===== config.mk =====
export PLATFORM = ihp-sg13g2
export DESIGN_NAME = tx_dispatch_ctrl
export DESIGN_NICKNAME = d
export VERILOG_FILES = /design/src/rtl/tx_dispatch_ctrl.sv
export SDC_FILE = /design/constraint.sdc
export NUM_CORES = 1
export LEC_CHECK = 0
export ABC_AREA = 1
export BUFFER_PORTS_ARGS = -buffer_cell sg13g2_buf_4
export CELL_PAD_IN_SITES_DETAIL_PLACEMENT = 1
export CELL_PAD_IN_SITES_GLOBAL_PLACEMENT = 1
export CORE_UTILIZATION = 42
export CTS_CLUSTER_DIAMETER = 60
export DETAILED_ROUTE_END_ITERATION = 8
export PLACE_DENSITY = 0.82
export SLEW_MARGIN = 20
export SYNTH_ARGS = -nofsm -noshare
export SYNTH_HDL_FRONTEND = slang
export SYNTH_SLANG_ARGS = --single-unit
export TNS_END_PERCENT = 5

===== constraint.sdc =====
create_clock -name CLK -period 1.2 [get_ports CLK]
set_input_delay 0 -clock CLK [delete_from_list [all_inputs] [get_ports CLK]]
set_output_delay 0 -clock CLK [all_outputs]
set_load 0.01 [all_outputs]

===== src/rtl/tx_dispatch_ctrl.sv =====
// rtl/tx_dispatch_ctrl.sv - pops FWFT FIFO words into a UART TX, one frame per busy pulse.
// Launch, wait for the TX busy rise (with timeout), then wait for the busy fall.
module tx_dispatch_ctrl #(
  parameter int DATA_WIDTH   = 8,
  parameter int BUSY_TIMEOUT = 16
) (
  input  logic                  CLK,
  input  logic                  RST,
  input  logic                  TX_ENABLE,
  input  logic                  FIFO_EMPTY,
  input  logic [DATA_WIDTH-1:0] FIFO_RD_DATA,
  input  logic                  TX_BUSY,
  input  logic                  CLR_ERR,
  output logic [DATA_WIDTH-1:0] TX_P_DATA,
  output logic                  TX_DATA_VALID,
  output logic                  FIFO_RD_INC,
  output logic [7:0]            DISPATCH_CNT,
  output logic                  TIMEOUT_ERR
);

  typedef enum logic [1:0] {
    IDLE      = 2'd0,
    WAIT_RISE = 2'd1,
    WAIT_FALL = 2'd2
  } state_t;

  localparam logic [7:0] TMO_LAST = 8'(BUSY_TIMEOUT - 1);

  state_t     state;
  logic       busy_prev;
  logic [7:0] tmo_cnt;
  logic       busy_rise;
  logic       busy_fall;

  assign busy_rise = TX_BUSY & ~busy_prev;
  assign busy_fall = ~TX_BUSY & busy_prev;

  always_ff @(posedge CLK) begin
    if (RST) begin
      state         <= IDLE;
      busy_prev     <= 1'b0;
      tmo_cnt       <= 8'd0;
      TX_P_DATA     <= '0;
      TX_DATA_VALID <= 1'b0;
      FIFO_RD_INC   <= 1'b0;
      DISPATCH_CNT  <= 8'd0;
      TIMEOUT_ERR   <= 1'b0;
    end else begin
      busy_prev     <= TX_BUSY;
      TX_DATA_VALID <= 1'b0;
      FIFO_RD_INC   <= 1'b0;
      // A timeout set below overrides this clear when both land in one cycle.
      if (CLR_ERR) begin
        TIMEOUT_ERR <= 1'b0;
      end
      case (state)
        IDLE: begin
          if (TX_ENABLE && !FIFO_EMPTY && !TX_BUSY) begin
            TX_P_DATA     <= FIFO_RD_DATA;
            TX_DATA_VALID <= 1'b1;
            tmo_cnt       <= 8'd0;
            state         <= WAIT_RISE;
          end
        end
        WAIT_RISE: begin
          if (busy_rise) begin
            FIFO_RD_INC  <= 1'b1;
            DISPATCH_CNT <= DISPATCH_CNT + 8'd1;
            state        <= WAIT_FALL;
          end else if (tmo_cnt == TMO_LAST) begin
            // No pop: the head word stays in the FIFO and is relaunched.
            TIMEOUT_ERR <= 1'b1;
            state       <= IDLE;
          end else begin
            tmo_cnt <= tmo_cnt + 8'd1;
          end
        end
        WAIT_FALL: begin
          if (busy_fall) begin
            state <= IDLE;
          end
        end
        default: state <= IDLE;
      endcase
    end
  end

endmodule


==> results.sh, run 1 <==
export IMPL_status="complete, no violations"
export IMPL_initial_utilization_pct=43.9
export IMPL_clk_pin_slew_ns=0.04
export IMPL_post_synth_cell_area_avg_um2=15.6
export IMPL_layout_nets=266
export IMPL_synthCells=167
export IMPL_cp_depth=8
export IMPL_cp_required_ns=1.29
export IMPL_ir_drop_mv=2.87
export IMPL_path_class="register to register"
export IMPL_finClkSkew_ns=0.00418
export IMPL_drive_above_1_share_pct=23.0
export IMPL_power_per_cell_area_nw_per_um2=561
export IMPL_core_area_um2=5910
export IMPL_die_area_um2=12900
export IMPL_grt_ovfl_total=0
export IMPL_critPathMaxStageDelay_ns=0.22
export IMPL_fmax_mhz=922
export IMPL_holdPathStages=4
export IMPL_ys_top_cells_by_area="dfrbpq_1, nand2_1, nor2_1"
export IMPL_h_tree_depth=3
export IMPL_ys_seq_elements=30
export IMPL_diodes=0
export IMPL_crit_family="simple AND/OR/NAND/NOR gates"
export IMPL_cts_tree="built"
export IMPL_crit_path_top_delay_cell="dfrbpq_1"
export IMPL_synth_common_cells="dfrbpq_1, nand2_1, inv_1, nor2_1"
export IMPL_final_setup_viol_count=0
export IMPL_clk_path_buf_depth=2
export IMPL_drv_fanout=0
export IMPL_pwr_share_comb_pct=6.1
export IMPL_synth_warnings=1
export IMPL_synthesis_area_um2=2600
export IMPL_place_ws_ns=0.112
export IMPL_critical_path_buf_inv_count=2
export IMPL_yosys_area_top_type="dfrbpq_1"
export IMPL_switchingPower_mw=0.305
export IMPL_worst_setup_path_end_kind="register"
export IMPL_cts_root_buf="buf_4"
export IMPL_gp_congestion=0.523
export IMPL_ios=33
export IMPL_drtAntennaViolNets=0
export IMPL_ys_flop_type="dfrbpq_1"
export IMPL_drtIter0Drc=57
export IMPL_tap_cells=0
export IMPL_cp_arrival_ns=1.17
export IMPL_crit_path_max_fanout=4
export IMPL_fp_dieH_um=114
export IMPL_placementRows=20
export IMPL_p_seq_share_pct=68.3
export IMPL_synth_cell_types=23
export IMPL_io_buffers=32
export IMPL_final_util_pct=60.8
export IMPL_dp_final_hpwl_um=3930
export IMPL_clockPowerShare_pct=25.6
export IMPL_worst_slack_ns=0.116
export IMPL_tightest_slew_ns=0.186
export IMPL_vias_per_cell=4.86
export IMPL_place_area_um2=3280
export IMPL_drt_wl_total_um=5040
export IMPL_grt_max_degree=9
export IMPL_cp_common_cell="nor2_2"
export IMPL_synth_most_common_cell="dfrbpq_1"
export IMPL_drv_slew=0
export IMPL_rsz0062_at_grt="no"
export IMPL_internal_power_mw=1.71
export IMPL_fp_dieW_um=114
export IMPL_synth_top_cell_area_share_pct=56.6
export IMPL_fin_crit_ns=1.08
export IMPL_p_sw_share_pct=15.1
export IMPL_reg2reg_depth=8
export IMPL_hold_violations=0
export IMPL_total_leakage_power_nw=140
export IMPL_max_slew_margin_rel_pct=92.6
export IMPL_clock_sinks=30
export IMPL_crit_path_start_kind="register"
export IMPL_timing_hold_ws_ns=0.0357
export IMPL_avgRoutedWirePerCell_um=20.0
export IMPL_min_path_type="primary input to register"
export IMPL_syn_to_final_growth_pct=38.5
export IMPL_final_cell_area_um2=3600
export IMPL_drc=0
export IMPL_antenna_found_initial=0
export IMPL_insertion_delay_ns=0.22
export IMPL_path_cells="inv_4, nand2_2, nor2_2, nand4_1, buf_1, nor2_2, nor2_1, nor3_2"
export IMPL_nFillCells=414
export IMPL_grt_pass1_wl_um=8210
export IMPL_fin_crit_sh_pct=90.4
export IMPL_cts_inserted_buffers=9
export IMPL_ys_seq_area_share_pct=56.6
export IMPL_grt_pass1_vias=1363
export IMPL_via_count=1224
export IMPL_tns_ns=0
export IMPL_cap_violations=0
export IMPL_dr_pass1_iters=4
export IMPL_track_usage_pct=5.94
[power by group through the flow]
stage / Sequential, mW / Clock (mW) / Combinational (mW)
6_report: 1.38 / 0.517 / 0.123
5_1_grt: 1.38 / 0.585 / 0.136
4_1_cts: 1.38 / 0.536 / 0.120
3_5_place_dp: 1.39 / 0 / 0.101
3_3_place_gp: 1.39 / 0 / 0.0984
2_1_floorplan: 1.39 / 0 / 0.0497
[worst min-delay path, cell delays in order]
cell	delay (ns)
buf_4	0.08
inv_1	0.07
nand2_1	0.05
nor2_1	0.03
[routing by layer]
metal / track usage [%] / part of all wire (%) / up-vias / routed length (um)
Metal1: - / - / 692 / -
Metal2: 16.3 / 59 / 530 / 2980
Metal3: 8.39 / 41 / 2 / 2040
Metal4: 0 / 0.30 / 0 / 15
Metal5: 0 / 0 / - / 0
[what timing repair did]
item,4_1_cts,5_1_grt
hold buffers,9,1
setup buffers,0,2
gates resized for setup,0,0
endpoints found under the setup margin,0,1
endpoints found under the hold margin,9,1
[layout by cell type (no fill, tap or decap), drive strengths merged]
| master | Yosys | routed |
|---|---|---|
| tiehi | 1 | 30 |
| nand2 | 31 | 31 |
| a21oi | 10 | 10 |
| dlygate4sd3 | 0 | 10 |
| nor2 | 27 | 27 |
| nor3 | 13 | 13 |
| and3 | 1 | 1 |
| dfrbpq | 30 | 30 |
| nand4 | 1 | 1 |
| buf | 3 | 47 |
| inv | 24 | 26 |
| and2 | 2 | 2 |
| o21ai | 11 | 11 |
| nor4 | 1 | 1 |
| nand3 | 4 | 4 |
| nand2b | 4 | 4 |
| nor2b | 4 | 4 |
[cells by family after synthesis]
group                  count (synthesis)  synth area share, %
other                                  1                0.279
flip-flops                            30                 56.6
buffers and inverters                 27                 6.22
AO/OA/AOI/OAI                         21                 7.33
AND/OR/NAND/NOR                       88                 29.6
[worst paths after layout]
check	start	end	slack (ns)
worst max-delay path	state[1]	DISPATCH_CNT[7]	0.12
worst min register to register	tmo_cnt[6]	tmo_cnt[6]	0.30
worst max register to register	state[1]	DISPATCH_CNT[7]	0.12
worst min-delay path	RST	tmo_cnt[7]	0.04
[through the flow]
step	power, mW	std cells
6_report	2.02	252
5_1_grt	2.10	252
4_1_cts	2.03	249
3_5_place_dp	1.49	229
3_3_place_gp	1.49	229
2_1_floorplan	1.44	196
[state kept, by name (all words and copies together), names as in the netlist]
register and cells:
state 2, TX_DATA_VALID 1, busy_prev 1, DISPATCH_CNT 8, TIMEOUT_ERR 1, TX_P_DATA 8, FIFO_RD_INC 1, tmo_cnt 8
[area by class of cell]
cell class	count	area, um2	share of cell area (%)
Sequential cell	30	1470	40.8
Multi-Input combinational cell	109	960	26.7
Timing Repair Buffer	48	671	18.7
Tie cell	30	218	6.05
Inverter	24	138	3.83
Clock buffer	9	131	3.63
Clock inverter	2	10.9	0.303
Note: power is estimated with default switching activity, not from simulation.
==> run 2: changes to the inputs <==
--- a/config.mk
+++ b/config.mk
@@ -9,10 +9,10 @@
 export BUFFER_PORTS_ARGS = -buffer_cell sg13g2_buf_4
 export CELL_PAD_IN_SITES_DETAIL_PLACEMENT = 1
 export CELL_PAD_IN_SITES_GLOBAL_PLACEMENT = 1
-export CORE_UTILIZATION = 42
+export CORE_UTILIZATION = 40
 export CTS_CLUSTER_DIAMETER = 60
 export DETAILED_ROUTE_END_ITERATION = 8
-export PLACE_DENSITY = 0.82
+export PLACE_DENSITY = 0.79
 export SLEW_MARGIN = 20
 export SYNTH_ARGS = -nofsm -noshare
 export SYNTH_HDL_FRONTEND = slang
==> results.sh, run 2 (synthesis results as in run 1) <==
export IMPL_status="complete, no violations"
export IMPL_grt_max_degree=9
export IMPL_crit_path_max_fanout=7
export IMPL_crit_path_top_delay_cell="dfrbpq_1"
export IMPL_syn_to_final_growth_pct=38.5
export IMPL_fmax_mhz=932
export IMPL_final_setup_viol_count=0
export IMPL_cts_repair_resized=0
export IMPL_dp_final_hpwl_um=3920
export IMPL_clock_sinks=30
export IMPL_grt_pass1_wl_um=8220
export IMPL_fin_crit_ns=1.07
export IMPL_avgRoutedWirePerCell_um=20.2
export IMPL_dr_wl_metal3_um=2090
export IMPL_crit_path_start_kind="register"
export IMPL_cts_root_buf="buf_4"
export IMPL_cp_depth=10
export IMPL_cap_violations=0
export IMPL_cp_common_cell="nand2_1"
export IMPL_wirelength_metal2_um=2930
export IMPL_critPathMaxStageDelay_ns=0.22
export IMPL_switchingPower_mw=0.311
export IMPL_fp_dieH_um=116
export IMPL_rsz0062_at_grt="no"
export IMPL_drv_slew=0
export IMPL_clockPowerShare_pct=25.8
export IMPL_path_cells="inv_4, nand2_2, inv_1, nand2_1, nand2_1, nand2_2, nor2_1, nand2_1, nand2_1, nor2_1"
export IMPL_internal_power_mw=1.71
export IMPL_instances_no_fill=251
export IMPL_clk_path_buf_depth=2
export IMPL_dp_cells=229
export IMPL_rrSetupSlack_ns=0.13
export IMPL_grt_use_metal3_pct=8.04
export IMPL_layout_nets=265
export IMPL_total_leakage_power_nw=150
export IMPL_cts_inserted_buffers=9
export IMPL_top_regs="DISPATCH_CNT (8), TX_P_DATA (8), tmo_cnt (8)"
export IMPL_critical_path_buf_inv_count=2
export IMPL_grt_use_metal2_pct=15.2
export IMPL_finClkSkew_ns=0.00389
export IMPL_path_class="register to register"
export IMPL_io_buffers=32
export IMPL_cp_required_ns=1.31
export IMPL_drc=0
export IMPL_mostFrequentLayoutCell="buf_4"
export IMPL_drv_fanout=0
export IMPL_antenna_found_initial=0
export IMPL_grt_pass1_vias=1367
export IMPL_worst_setup_path_end_kind="register"
export IMPL_holdPathStages=4
export IMPL_r2r_end="tmo_cnt[7]"
export IMPL_r2r_start="state[1]"
export IMPL_max_slew_margin_rel_pct=91.6
export IMPL_vias_per_cell=4.86
export IMPL_tns_ns=0
export IMPL_min_path_type="primary input to register"
export IMPL_place_ws_ns=0.146
export IMPL_cp_arrival_ns=1.18
export IMPL_grt_ovfl_total=0
export IMPL_crit_family="simple AND/OR/NAND/NOR gates"
export IMPL_h_tree_depth=3
export IMPL_fp_dieW_um=116
export IMPL_power_per_cell_area_nw_per_um2=563
export IMPL_gr_usage_metal4_pct=0
export IMPL_die_area_um2=13400
export IMPL_tap_cells=0
export IMPL_gp_congestion=0.521
export IMPL_drtIter0Drc=50
export IMPL_clk_pin_slew_ns=0.04
export IMPL_hp_start="RST"
export IMPL_reg2reg_depth=10
export IMPL_tightest_slew_ns=0.210
export IMPL_fin_crit_sh_pct=89.4
export IMPL_worstHoldEndpoint="tmo_cnt[7]"
export IMPL_insertion_delay_ns=0.22
export IMPL_mostFrequentLayoutCells="buf_4, dfrbpq_1, tiehi, nand2_1, inv_1"
export IMPL_diodes=0
export IMPL_ir_drop_mv=2.88
export IMPL_hold_violations=0
export IMPL_dr_wl_metal4_um=43
export IMPL_core_area_um2=6060
export IMPL_ios=33
export IMPL_dr_pass1_iters=4
export IMPL_via_count=1220
export IMPL_worst_slack_ns=0.127
export IMPL_grt_most_used_layer="Metal2"
export IMPL_drtAntennaViolNets=0
export IMPL_drt_wl_total_um=5060
export IMPL_p_sw_share_pct=15.4
export IMPL_cts_tree="built"
export IMPL_p_seq_share_pct=68.1
export IMPL_placementRows=20
export IMPL_pwr_share_comb_pct=6.1
export IMPL_initial_utilization_pct=42.9
export IMPL_drive_above_1_share_pct=23.5
export IMPL_track_usage_pct=5.58
==> run 2: cell types whose count changed in the layout (fill, tap and decap cells not counted) <==
cell | before | now
buf_1 | 6 | 4
buf_4 | 41 | 42
==> run 2: per-layer routing <==
metal   share of wire (%)  vias up
Metal1                  -      689
Metal2                 58      525
Metal3                 41        6
Metal4               0.85        0
Metal5                  0        -
==> run 2: metrics by stage <==
step	utilization [%]	instance area [um2]	total power [mW]	hold slack (ns)
2_1_floorplan	-	2810	1.44	0.0913
3_3_place_gp	54.1	3280	1.49	0.164
3_5_place_dp	54.1	3280	1.50	0.170
4_1_cts	59.1	3580	2.04	0.0260
5_1_grt	59.4	3600	2.10	0.0384
6_report	59.4	3600	2.02	0.0299
==> run 2: layout make-up <==
| type | count | area (um2) |
|---|---|---|
| clock buffer | 9 | 131 |
| clock inverter | 2 | 10.9 |
| fill | 417 | 2460 |
| inverter | 24 | 138 |
| multi-input combinational | 109 | 960 |
| sequential | 30 | 1470 |
| tie | 30 | 218 |
| timing repair buffer | 47 | 671 |
==> run 2: how the worst max path moves through the flow <==
stage | end | startpoint
2_1_floorplan | DISPATCH_CNT[7] | DISPATCH_CNT[0]
3_3_place_gp | DISPATCH_CNT[6] | DISPATCH_CNT[0]
3_5_place_dp | tmo_cnt[4] | state[1]
4_1_cts | tmo_cnt[4] | state[1]
5_1_grt | tmo_cnt[7] | state[1]
6_report | tmo_cnt[7] | state[1]
==> run 2: power groups by stage <==
stage / registers (mW) / clock network, mW / logic (mW)
4_1_cts: 1.38 / 0.541 / 0.123
2_1_floorplan: 1.39 / 0 / 0.0497
3_5_place_dp: 1.39 / 0 / 0.102
6_report: 1.38 / 0.522 / 0.124
5_1_grt: 1.38 / 0.586 / 0.137
3_3_place_gp: 1.39 / 0 / 0.0984
==> run 2: timing repair <==
| action | 4_1_cts | 5_1_grt |
|---|---|---|
| setup buffers | 0 | 1 |
| hold buffers | 10 | 0 |
| endpoints found under the setup margin | 0 | 1 |
| hold endpoints to repair | 10 | 0 |
==> run 2: worst reg2reg max path: stages, from the launching register on <==
cell and delay [ns]:
dfrbpq_1 0.22, inv_4 0.04, nand2_2 0.08, inv_1 0.08, nand2_1 0.09, nand2_1 0.07, nand2_2 0.13, nor2_1 0.11
nand2_1 0.07, nand2_1 0.04, nor2_1 0.03
